===== src/rtl/risc_mem_wb_pkg.sv =====
// Shared encodings and state type for the RISC memory/write-back stage.
package risc_pkg;

  localparam logic [1:0] MD_F   = 2'b00;
  localparam logic [1:0] MD_MEM = 2'b01;
  localparam logic [1:0] MD_SLT = 2'b10;

  localparam logic [1:0] BS_NONE = 2'b00;
  localparam logic [1:0] BS_COND = 2'b01;
  localparam logic [1:0] BS_JR   = 2'b10;
  localparam logic [1:0] BS_JMP  = 2'b11;

  typedef enum logic {
    IDLE,
    MEM
  } state_t;

endpackage


===== src/rtl/risc_mem_wb_if.sv =====
// Data-memory req/ack bus; the stage is the master, the memory the slave.
interface risc_mem_wb_if #(
  parameter int DW = 32
);
  logic          req;
  logic          we;
  logic [DW-1:0] addr;
  logic [DW-1:0] wdata;
  logic          ack;
  logic [DW-1:0] rdata;

  modport master (output req, we, addr, wdata, input ack, rdata);
  modport slave  (input req, we, addr, wdata, output ack, rdata);
endinterface


===== src/rtl/risc_mem_wb_mux.sv =====
// Write-back value select driven by the MD control field.
module risc_wb_mux
  import risc_pkg::*;
#(
  parameter int DW = 32
) (
  input  logic [1:0]    md,
  input  logic [DW-1:0] f,
  input  logic [DW-1:0] rdata,
  input  logic          n_xor_v,
  output logic [DW-1:0] data
);

  always_comb begin
    data = f;
    case (md)
      MD_MEM:  data = rdata;
      MD_SLT:  data = {{(DW-1){1'b0}}, n_xor_v};
      default: data = f;
    endcase
  end

endmodule


===== src/rtl/risc_mem_wb.sv =====
// Memory/write-back stage: data-memory access with timeout, write-back select
// and branch resolution. Stalls EX while a memory access is outstanding.
module risc_mem_wb
  import risc_pkg::*;
#(
  parameter int            DW       = 32,
  parameter int            TIMEOUT  = 16,
  parameter logic [DW-1:0] ERR_DATA = '0
) (
  input  logic          clk,
  input  logic          reset,
  input  logic          ex_valid,
  output logic          ex_ready,
  input  logic          ex_rw,
  input  logic [4:0]    ex_da,
  input  logic [1:0]    ex_md,
  input  logic [1:0]    ex_bs,
  input  logic          ex_ps,
  input  logic          ex_mw,
  input  logic [DW-1:0] ex_f,
  input  logic          ex_z,
  input  logic          ex_n_xor_v,
  input  logic [DW-1:0] ex_mem_addr,
  input  logic [DW-1:0] ex_mem_wdata,
  input  logic [DW-1:0] ex_bra,
  input  logic [DW-1:0] ex_raa,
  risc_mem_wb_if.master dm,
  output logic          wb_we,
  output logic [4:0]    wb_da,
  output logic [DW-1:0] wb_data,
  output logic          br_take,
  output logic [DW-1:0] br_target,
  output logic          dm_err
);

  localparam int CW = (TIMEOUT < 2) ? 1 : $clog2(TIMEOUT + 1);

  state_t        state, state_next;
  logic [CW-1:0] cnt;
  logic          req_q, we_q;
  logic [DW-1:0] addr_q, wdata_q;
  logic          pend_load, pend_rw;
  logic [4:0]    pend_da;
  logic [DW-1:0] mux_data;
  logic          accept, is_mem, mem_ack, mem_timeout;

  assign dm.req   = req_q;
  assign dm.we    = we_q;
  assign dm.addr  = addr_q;
  assign dm.wdata = wdata_q;

  assign accept      = ex_valid && (state == IDLE);
  assign is_mem      = ex_mw || (ex_md == MD_MEM);
  assign mem_ack     = (state == MEM) && dm.ack;
  assign mem_timeout = (state == MEM) && !dm.ack && (cnt == CW'(TIMEOUT - 1));

  risc_wb_mux #(.DW(DW)) u_wb_mux (
    .md      (ex_md),
    .f       (ex_f),
    .rdata   (dm.rdata),
    .n_xor_v (ex_n_xor_v),
    .data    (mux_data)
  );

  always_ff @(posedge clk) begin
    if (reset) state <= IDLE;
    else       state <= state_next;
  end

  always_comb begin
    state_next = state;
    ex_ready   = 1'b0;
    case (state)
      IDLE: begin
        ex_ready = 1'b1;
        if (accept && is_mem) state_next = MEM;
      end
      MEM: begin
        if (mem_ack || mem_timeout) state_next = IDLE;
      end
      default: state_next = IDLE;
    endcase
  end

  // Write-back and branch strobes are single-cycle; R0 never gets written.
  always_ff @(posedge clk) begin
    if (reset) begin
      cnt       <= '0;
      req_q     <= 1'b0;
      we_q      <= 1'b0;
      addr_q    <= '0;
      wdata_q   <= '0;
      pend_load <= 1'b0;
      pend_rw   <= 1'b0;
      pend_da   <= '0;
      wb_we     <= 1'b0;
      wb_da     <= '0;
      wb_data   <= '0;
      br_take   <= 1'b0;
      br_target <= '0;
      dm_err    <= 1'b0;
    end else begin
      wb_we   <= 1'b0;
      br_take <= 1'b0;
      if (accept) begin
        case (ex_bs)
          BS_COND: if (ex_z == ex_ps) begin
            br_take   <= 1'b1;
            br_target <= ex_bra;
          end
          BS_JR: begin
            br_take   <= 1'b1;
            br_target <= ex_raa;
          end
          BS_JMP: begin
            br_take   <= 1'b1;
            br_target <= ex_bra;
          end
          default: ;
        endcase
        if (is_mem) begin
          req_q     <= 1'b1;
          we_q      <= ex_mw;
          addr_q    <= ex_mem_addr;
          wdata_q   <= ex_mem_wdata;
          pend_load <= !ex_mw;
          pend_rw   <= ex_rw;
          pend_da   <= ex_da;
          cnt       <= '0;
        end else begin
          wb_we   <= ex_rw && (ex_da != 5'd0);
          wb_da   <= ex_da;
          wb_data <= mux_data;
        end
      end else if (mem_ack) begin
        req_q <= 1'b0;
        if (pend_load) begin
          wb_we   <= pend_rw && (pend_da != 5'd0);
          wb_da   <= pend_da;
          wb_data <= dm.rdata;
        end
      end else if (mem_timeout) begin
        req_q  <= 1'b0;
        dm_err <= 1'b1;
        if (pend_load) begin
          wb_we   <= pend_rw && (pend_da != 5'd0);
          wb_da   <= pend_da;
          wb_data <= ERR_DATA;
        end
      end else if (state == MEM) begin
        cnt <= cnt + 1'b1;
      end
    end
  end

endmodule


===== src/flat_wrapper.sv =====
// flat-port wrapper written by rule: the top's interface ports become plain ports
module risc_mem_wb_flat import risc_pkg::*;
#(
  parameter int            DW       = 32,
  parameter int            TIMEOUT  = 16,
  parameter logic [DW-1:0] ERR_DATA = '0
)
  (clk, reset, ex_valid, ex_ready, ex_rw, ex_da, ex_md, ex_bs, ex_ps, ex_mw, ex_f, ex_z, ex_n_xor_v, ex_mem_addr, ex_mem_wdata, ex_bra, ex_raa, wb_we, wb_da, wb_data, br_take, br_target, dm_err, dm_req, dm_we, dm_addr, dm_wdata, dm_ack, dm_rdata);
  risc_mem_wb_if #(.DW(DW)) dm_i ();
  input  logic clk;
  input  logic reset;
  input  logic ex_valid;
  output logic ex_ready;
  input  logic ex_rw;
  input  logic [4:0] ex_da;
  input  logic [1:0] ex_md;
  input  logic [1:0] ex_bs;
  input  logic ex_ps;
  input  logic ex_mw;
  input  logic [DW-1:0] ex_f;
  input  logic ex_z;
  input  logic ex_n_xor_v;
  input  logic [DW-1:0] ex_mem_addr;
  input  logic [DW-1:0] ex_mem_wdata;
  input  logic [DW-1:0] ex_bra;
  input  logic [DW-1:0] ex_raa;
  output logic wb_we;
  output logic [4:0] wb_da;
  output logic [DW-1:0] wb_data;
  output logic br_take;
  output logic [DW-1:0] br_target;
  output logic dm_err;
  output wire logic [$bits(dm_i.req)-1:0] dm_req;
  output wire logic [$bits(dm_i.we)-1:0] dm_we;
  output wire logic [$bits(dm_i.addr)-1:0] dm_addr;
  output wire logic [$bits(dm_i.wdata)-1:0] dm_wdata;
  input wire logic [$bits(dm_i.ack)-1:0] dm_ack;
  input wire logic [$bits(dm_i.rdata)-1:0] dm_rdata;
  assign dm_req = dm_i.req;
  assign dm_we = dm_i.we;
  assign dm_addr = dm_i.addr;
  assign dm_wdata = dm_i.wdata;
  assign dm_i.ack = dm_ack;
  assign dm_i.rdata = dm_rdata;
  risc_mem_wb #(.DW(DW), .TIMEOUT(TIMEOUT), .ERR_DATA(ERR_DATA)) u_core (.clk(clk), .reset(reset), .ex_valid(ex_valid), .ex_ready(ex_ready), .ex_rw(ex_rw), .ex_da(ex_da), .ex_md(ex_md), .ex_bs(ex_bs), .ex_ps(ex_ps), .ex_mw(ex_mw), .ex_f(ex_f), .ex_z(ex_z), .ex_n_xor_v(ex_n_xor_v), .ex_mem_addr(ex_mem_addr), .ex_mem_wdata(ex_mem_wdata), .ex_bra(ex_bra), .ex_raa(ex_raa), .dm(dm_i), .wb_we(wb_we), .wb_da(wb_da), .wb_data(wb_data), .br_take(br_take), .br_target(br_target), .dm_err(dm_err));
endmodule

===== config.mk =====
export PLATFORM = ihp-sg13g2
export DESIGN_NAME = risc_mem_wb_flat
export DESIGN_NICKNAME = d
export VERILOG_FILES = /design/src/rtl/risc_mem_wb_pkg.sv /design/src/rtl/risc_mem_wb_if.sv /design/src/rtl/risc_mem_wb_mux.sv /design/src/rtl/risc_mem_wb.sv /design/src/flat_wrapper.sv
export SDC_FILE = /design/constraint.sdc
export NUM_CORES = 1
export LEC_CHECK = 0
export BUFFER_PORTS_ARGS = -buffer_cell sg13g2_buf_4
export CORE_MARGIN = 22
export CORE_UTILIZATION = 39
export DETAILED_ROUTE_END_ITERATION = 6
export PLACE_DENSITY_LB_ADDON = 0.12
export SLEW_MARGIN = 10
export SYNTH_ARGS = -nofsm -noshare
export SYNTH_HDL_FRONTEND = slang
export SYNTH_SLANG_ARGS = --single-unit

===== constraint.sdc =====
create_clock -name clk -period 1.5 [get_ports clk]
set_input_delay 0.3 -clock clk [delete_from_list [all_inputs] [get_ports clk]]
set_output_delay 0.3 -clock clk [all_outputs]
set_load 0.01 [all_outputs]

## Word-level counts from Yosys, hierarchy flattened

Index checks and enable logic that the tools add are counted.

| storage, ports and cells | value |
|---|---|
| bits in registers | 151 |

| cells by class | value |
|---|---|
| eq/ne operators | 12 |
| bitwise operators | 3 |
| add/sub/neg operators | 1 |
| reductions and logical operators | 26 |
| mux-type cells | 34 |

Operator list:

| cell | number |
|---|---|
| 2-to-1 mux 32 bit | 7 |
| case mux 32 bit (3 select lines) | 1 |
| case mux 32 bit (2 select lines) | 1 |
| 2-to-1 mux 5 bit | 10 |
| 2-to-1 mux 1 bit | 13 |
| nonzero test 5 bit | 2 |
| AND reduction 3 bit | 3 |
| logical AND 1 bit | 7 |
| equality test 2 bit (second input constant) | 3 |
| != test 2 x 1 -> 1 bit (second input constant) | 3 |
| AND reduction 2 bit | 3 |
| nonzero test 3 bit | 2 |
| adder 5 x 1 -> 5 bit (second input constant) | 1 |
| equality test 5 x 4 -> 1 bit (second input constant) | 1 |
| equality test 2 x 1 -> 1 bit (second input constant) | 2 |
| != test 2 bit (second input constant) | 2 |
| case mux 1 bit (2 select lines) | 2 |
| AND reduction 4 bit | 1 |
| nonzero test 2 bit | 2 |
| OR reduction 2 bit | 2 |
| NOT 1 bit | 3 |
| logical NOT 1 bit | 2 |
| logical OR 1 bit | 2 |
| equality test 1 bit | 1 |

## Depth between registers and ports, before layout

Gate-level depths: netlist of run 1.

| logic depth | value |
|---|---|
| word-level depth | 6 |
| mapped depth | 8 |
| mapped depth without buffers | 4 |

## Hierarchy

Synthesis of run 1 repeated with hierarchy kept, for this count alone.

| second synthesis, totals | value |
|---|---|
| cell total of the unflattened synthesis | 851 |
| area total of the unflattened synthesis | 14815.1 µm² |

Modules (own cells, without submodules):

| module | cells each | area an instance (µm²) | times used |
|---|---|---|---|
| risc_mem_wb | 744 | 13095.1 | 1 |
| risc_wb_mux | 107 | 1720.1 | 1 |

## Least setup slack after synthesis of run 1

Ideal clock, no wire load.

| timing | value |
|---|---|
| kind | input-to-reg |
| from | input ex_bs[0] |
| to | register u_core.br_target[11] |
| stages | 6 |
| data required time | 1.374 ns |
| library setup time | 0.126 ns |
| data arrival time | 0.996 ns |
| slack | 0.379 ns |
| cells stage by stage | nand2b_1 -> buf_1 -> buf_1 -> mux2_1 -> nor3_1 -> nor3_1 |

| on the way | value |
|---|---|
| word-level cells in the longest chain between the ends | 3 |
| elaborated cells on any way between the ends | 7 |

RTL lines:

| element | line | source |
|---|---|---|
| from (decl) | flat_wrapper.sv:17 | `input logic [1:0] ex_bs;` |
| equality test 2 x 1 -> 1 bit / equality test 2 bit (equally long branches) | risc_mem_wb.sv:106 | `case (ex_bs)` |
| != test 2 x 1 -> 1 bit (no line) / nonzero test 3 bit (equally long branches) | -- |  |
| AND reduction 3 bit (no line) | -- |  |
| to (signal assigned) | risc_mem_wb.sv:109 | `br_target <= ex_bra;` |
| to (signal assigned) | risc_mem_wb.sv:113 | `br_target <= ex_raa;` |
| to (signal assigned) | risc_mem_wb.sv:117 | `br_target <= ex_bra;` |
| to (decl) | risc_mem_wb.sv:32 | `output logic [DW-1:0] br_target,` |

Several ways; a longest one is shown, not always the timed one.
A chain may end at the register's enable or synchronous reset.

## Final worst setup path of run 1

| timing | value |
|---|---|
| from | register u_core.state |
| to | register u_core.wdata_q[12] (netlist: u_core.dm.wdata[12]) |

| on the way | value |
|---|---|
| word-level cells in the longest chain between the ends | 3 |

RTL lines:

| element | line | source |
|---|---|---|
| from (decl) | risc_mem_wb.sv:38 | `state_t state, state_next;` |
| from (signal assigned) | risc_mem_wb.sv:67 | `else state <= state_next;` |
| NOT 1 bit | risc_mem_wb.sv:52 | `assign accept = ex_valid && (state == IDLE);` |
| logical AND 1 bit | risc_mem_wb.sv:52 |  |
| AND reduction 2 bit (no line) | -- |  |
| to (signal assigned) | risc_mem_wb.sv:125 | `wdata_q <= ex_mem_wdata;` |
| to (decl) | risc_mem_wb.sv:41 | `logic [DW-1:0] addr_q, wdata_q;` |

Every way passes these cells.

==> impl_metrics.json, run 1 <==
{
  "status": "finished with violations",
  "violations": "fanout limit",
  "cp.arrival_ns": 1.59,
  "place_area_um2": 19600,
  "tap_cells": 0,
  "post_cts_resize_count": 0,
  "worstPathRequired_ns": 1.74,
  "grt_usage_pct": 9.44,
  "syn_to_final_growth_pct": 58.8,
  "die_w_um": 229,
  "crit_slowest_cell": "dfrbpq_1",
  "yosysUniqueCellTypes": 30,
  "htree_levels": 5,
  "post-route-drc-count": 0,
  "num_vias": 7083,
  "coreArea_um2": 33500,
  "design_area_um2": 21200,
  "ctsHoldBuffers": 0,
  "post-cts-setup-buffers": 0,
  "layout_common_cells": "351 x buf_4, 151 x dfrbpq_1, 151 x tiehi",
  "fin_nets": 1557,
  "rsz0062_at_grt": "false",
  "grt_pass1_vias": 7697,
  "io_buffers": 348,
  "grt_max_degree": 17,
  "report.final.setup_viol": 0,
  "avgViaCountPerCell": 5.23,
  "regArea_um2": 7400,
  "power_density_nw_per_um2": 555,
  "io_pins": 349,
  "dpl.hpwl_um": 31300,
  "grt_pass1_wl_um": 55400,
  "ys_seq_elements": 151,
  "drv_fanout": 1,
  "num_rows": 48,
  "slew_headroom_pct": 86.7,
  "fin_crit_ns": 1.35,
  "synth_area_um2": 13300,
  "holdPathStages": 3,
  "die_area_um2": 52400,
  "finalSetupTns_ns": 0,
  "antenna_found_initial": 0,
  "die_h_um": 229,
  "cts.reportedPaths.clkPinSlew_ns": 0.03,
  "maxCapViolations": 0,
  "start_util_pct": 39.8,
  "critPathMaxFanout": 8,
  "hold_viol": 0,
  "tightest_slew_ns": 0.333,
  "yosysSeqAreaShare_pct": 55.5,
  "gp_congestion": 0.594,
  "antennaDiodeCount": 0,
  "yosys_warnings": 1,
  "reg2regPathDepth": 8,
  "crit_path_end_kind": "register",
  "cts_made_buffers": 49,
  "drt-initial-drc-count": 289,
  "hold_class": "in -> reg",
  "synthCells": 754,
  "fin_worst_skew_ns": 0.00515,
  "multi_input_area_um2": 5020,
  "slowest_delay_ns": 0.22,
  "fin_hold_ws_ns": 0.0959,
  "clockRootBuffer": "buf_8",
  "clock_latency_ns": 0.37,
  "finalWorstSetupSlack_ns": 0.153,
  "critPathKind": "reg -> reg",
  "grt_overflow": 0,
  "slew_viol_final": 0,
  "wl_per_cell_um": 27.5,
  "cts_sinks": 151,
  "layout-drive-gt1-share_pct": 31.9,
  "ant_nets": 0,
  "place_ws_ns": 0.0811,
  "layout_commonest_cell": "buf_4",
  "fill_cells": 1739,
  "synth.avg_cell_area_um2": 17.7,
  "clockBufferDepth": 3,
  "tritoncts": "done",
  "vdd_drop_max_mv": 19.6,
  "leakagePower_nw": 942,
  "startpoint_type": "register",
  "drtPass1Iterations": 4,
  "crit_path_cell_trace": "nand2b_2 > a21oi_1 > buf_8 > buf_8 > buf_2 > buf_1 > nand2_1 > a21oi_1",
  "max_freq_ghz": 0.743,
  "wirelength_um": 37300,
  "finalCritPeriodShare_pct": 89.8
}
[flip-flops by register name, summed over array words and instances (netlist names)]
register          flops
u_core.dm.we          1
u_core.dm.wdata      32
u_core.pend_load      1
u_core.pend_rw        1
u_core.wb_da          5
u_core.cnt            5
u_core.wb_we          1
u_core.dm.addr       32
u_core.dm_err         1
u_core.state          1
u_core.pend_da        5
u_core.wb_data       32
u_core.br_target     32
u_core.br_take        1
u_core.dm.req         1
[logic make-up after synthesis]
kind of cell              share of synthesized area [%]
buffers and inverters                              6.83
and+or+nand+nor                                    17.3
AOI/OAI and AO/OA                                  15.8
other                                            0.0544
DFF                                                55.5
xor gates and xnor gates                          0.109
muxes                                              4.49
[power by group]
part           internal (mW)  switching, mW
combinational          0.732          0.592
sequential              5.77         0.0920
clock                   3.18           1.40
total                   9.68           2.08
[synthesized netlist by cell type]
cell      instances  area [um2]
a21o_1            3        38.1
a21oi_1         114        1030
a221oi_1         39         566
a22oi_1          34         369
and3_1            1        12.7
and4_2            1        16.3
buf_1            38         276
buf_2            14         127
buf_4            10         145
buf_8            14         330
dfrbpq_1        151        7400
inv_1             6        32.7
mux2_1           33         599
nand2_1         145        1050
nand2b_1         10        90.7
nand2b_2          1        14.5
nand3_1           7        63.5
nand4_1           1        10.9
nor2_1           38         276
nor2b_1           6        54.4
nor2b_2           1        12.7
nor3_1           67         608
nor3_2            2        32.7
nor4_1            2        21.8
o21ai_1          11        99.8
or2_1             1        9.07
or3_1             1        12.7
or4_1             1        14.5
tiehi             1        7.26
xnor2_1           1        14.5
[worst paths after layout]
check | start | end | slack [ns]
setup / recovery | u_core.state | u_core.dm.wdata[12] | 0.15
setup reg to reg | u_core.state | u_core.dm.wdata[12] | 0.15
hold / removal | ex_mem_addr[29] | u_core.dm.addr[29] | 0.1
hold reg to reg | u_core.br_target[14] | u_core.br_target[14] | 0.29
[per-layer routing]
layer	part of all wire (%)	track usage, %	wire, um
Metal3	45	14.9	16700
Metal2	54	23.8	20100
Metal5	0	0	0
Metal4	1.2	0.0936	439
[through the flow]
step / power, mW / util (%) / instances
finish: 11.8 / 63.2 / 1354
detailed placement: 7.23 / 58.5 / 1296
global route: 12.2 / 63.2 / 1354
floorplan: 6.45 / - / 904
global placement: 7.21 / 58.5 / 1294
CTS: 11.8 / 63.2 / 1354
[critical path, delay by kind of cell (launching register included)]
family | cells | cell delay, ns
simple gates | 2 | 0.32
flops | 1 | 0.22
buf+inv | 4 | 0.43
compound gates | 2 | 0.24
[cell type report]
| class | count | share of cell area [%] |
|---|---|---|
| flip-flops and latches | 151 | 34.9 |
| repair buffers | 468 | 28.7 |
| multi-input cells | 520 | 23.7 |
| clock buffers | 49 | 7.10 |
| tie cells | 151 | 5.17 |
| clock inverters | 9 | 0.231 |
| inverters | 6 | 0.154 |
Note: power is estimated with default switching activity, not from simulation.
==> run 2: changes to the inputs <==
- CORE_ASPECT_RATIO: unset -> 0.6
- CORE_UTILIZATION: 39 -> 34
==> impl_metrics.json, run 2 (synthesized netlist as in run 1, its figures left out) <==
{
  "fin_crit_ns": 1.36,
  "maxCapViolations": 0,
  "coreArea_um2": 38600,
  "finalSetupTns_ns": 0,
  "startpoint_type": "register",
  "reg2regPathDepth": 5,
  "grt_overflow": 0,
  "place_ws_ns": 0.0525,
  "grt_usage_pct": 8.33,
  "clock_latency_ns": 0.37,
  "avgViaCountPerCell": 5.25,
  "leakagePower_nw": 1260,
  "ant_nets": 0,
  "hold_viol": 0,
  "min_from": "ex_mem_addr[25]",
  "grt_pass1_vias": 7638,
  "finalWorstSetupSlack_ns": 0.137,
  "cts_made_buffers": 49,
  "grt_max_degree": 17,
  "wl_per_cell_um": 28.3,
  "tritoncts": "done",
  "cp.arrival_ns": 1.58,
  "wirelength_um": 38300,
  "dpl.hpwl_um": 31800,
  "hold_path_end": "u_core.dm.addr[25]",
  "max_freq_ghz": 0.734,
  "htree_levels": 5,
  "reg2reg_slack_ns": 0.14,
  "layout_common_cells": "350 x buf_4, 151 x dfrbpq_1, 151 x tiehi",
  "crit_path_end_kind": "register",
  "post_cts_resize_count": 0,
  "r2r-start": "u_core.cnt[2]",
  "critPathMaxFanout": 8,
  "start_util_pct": 34.5,
  "fin_util_pct": 55.0,
  "status": "finished with violations",
  "layout-drive-gt1-share_pct": 31.8,
  "worstPathRequired_ns": 1.72,
  "report.final.setup_viol": 0,
  "critPathKind": "reg -> reg",
  "drtPass1Iterations": 4,
  "clockRootBuffer": "buf_8",
  "drt-initial-drc-count": 288,
  "slew_headroom_pct": 89.8,
  "die_h_um": 197,
  "antenna_found_initial": 0,
  "fin_worst_skew_ns": 0.00475,
  "tightest_slew_ns": 0.255,
  "num_vias": 7093,
  "drv_fanout": 1,
  "violations": "fanout limit",
  "post-cts-setup-buffers": 0,
  "timing.rr.end": "u_core.wb_data[14]",
  "clockBufferDepth": 3,
  "slew_viol_final": 0,
  "cts.reportedPaths.clkPinSlew_ns": 0.03,
  "holdPathStages": 3,
  "fin_nets": 1554,
  "power_density_nw_per_um2": 556,
  "io_buffers": 348,
  "grt_pass1_wl_um": 56200,
  "rsz0062_at_grt": "false",
  "finalCritPeriodShare_pct": 90.9,
  "tap_cells": 0,
  "die_w_um": 300,
  "antennaDiodeCount": 0,
  "syn_to_final_growth_pct": 59.1,
  "io_pins": 349,
  "die_area_um2": 59200,
  "num_rows": 40,
  "cts_sinks": 151,
  "gp_congestion": 0.584,
  "layout_commonest_cell": "buf_4",
  "hold_class": "in -> reg",
  "ctsHoldBuffers": 0,
  "post-route-drc-count": 0,
  "vdd_drop_max_mv": 48.6
}
-- run 2: where the power goes --
part	switching (mW)	total, mW	internal [mW]
Clock	1.42	4.60	3.18
Sequential	0.0901	5.86	5.77
Combinational	0.598	1.34	0.741
-- run 2: worst max-delay path by stage --
stage | from | endpoint | slack [ns] | depth (start not counted)
after floorplan | ex_bs[0] | u_core.br_target[11] | 0.38 | 6
after global placement | u_core.cnt[2] | u_core.wb_data[23] | 0.1 | 5
after detailed placement | u_core.cnt[1] | u_core.wb_data[14] | 0.05 | 5
after CTS | u_core.cnt[1] | u_core.wb_data[14] | 0.06 | 5
after global routing | u_core.cnt[1] | u_core.wb_data[20] | 0.02 | 5
final | u_core.cnt[2] | u_core.wb_data[14] | 0.14 | 5
-- run 2: per-stage QoR --
stage | hold slack (ns) | power (mW) | cell area, um2 | cells
2_1_floorplan | 0.279 | 6.45 | 14400 | 904
3_3_place_gp | 0.285 | 7.24 | 19600 | 1292
3_5_place_dp | 0.287 | 7.25 | 19600 | 1292
4_1_cts | 0.0730 | 11.9 | 21200 | 1350
5_1_grt | 0.0657 | 12.2 | 21200 | 1351
6_report | 0.102 | 11.8 | 21200 | 1351
-- run 2: layout make-up --
cell class,count,area [um2]
fillers,2143,17400
flip-flops and latches,151,7400
repair buffers,465,6120
multi-input cells,520,5020
clock buffers,49,1500
tie cells,151,1100
clock inverters,9,49.0
inverters,6,32.7
-- run 2: layer usage --
metal | vias up | track usage, % | wire [um] | share of wire, %
Metal5 | - | 0 | 0 | 0
Metal4 | 0 | 0 | 319 | 0.83
Metal3 | 58 | 13.4 | 16500 | 43
Metal2 | 3203 | 20.7 | 21500 | 56
Metal1 | 3832 | - | - | -
-- run 2: worst max-delay path: stages, from the launching register on --
cell and delay [ns]:
dfrbpq_1 0.23, and4_2 0.24, a21o_1 0.13, nand2b_1 0.23, buf_1 0.22, a221oi_1 0.17
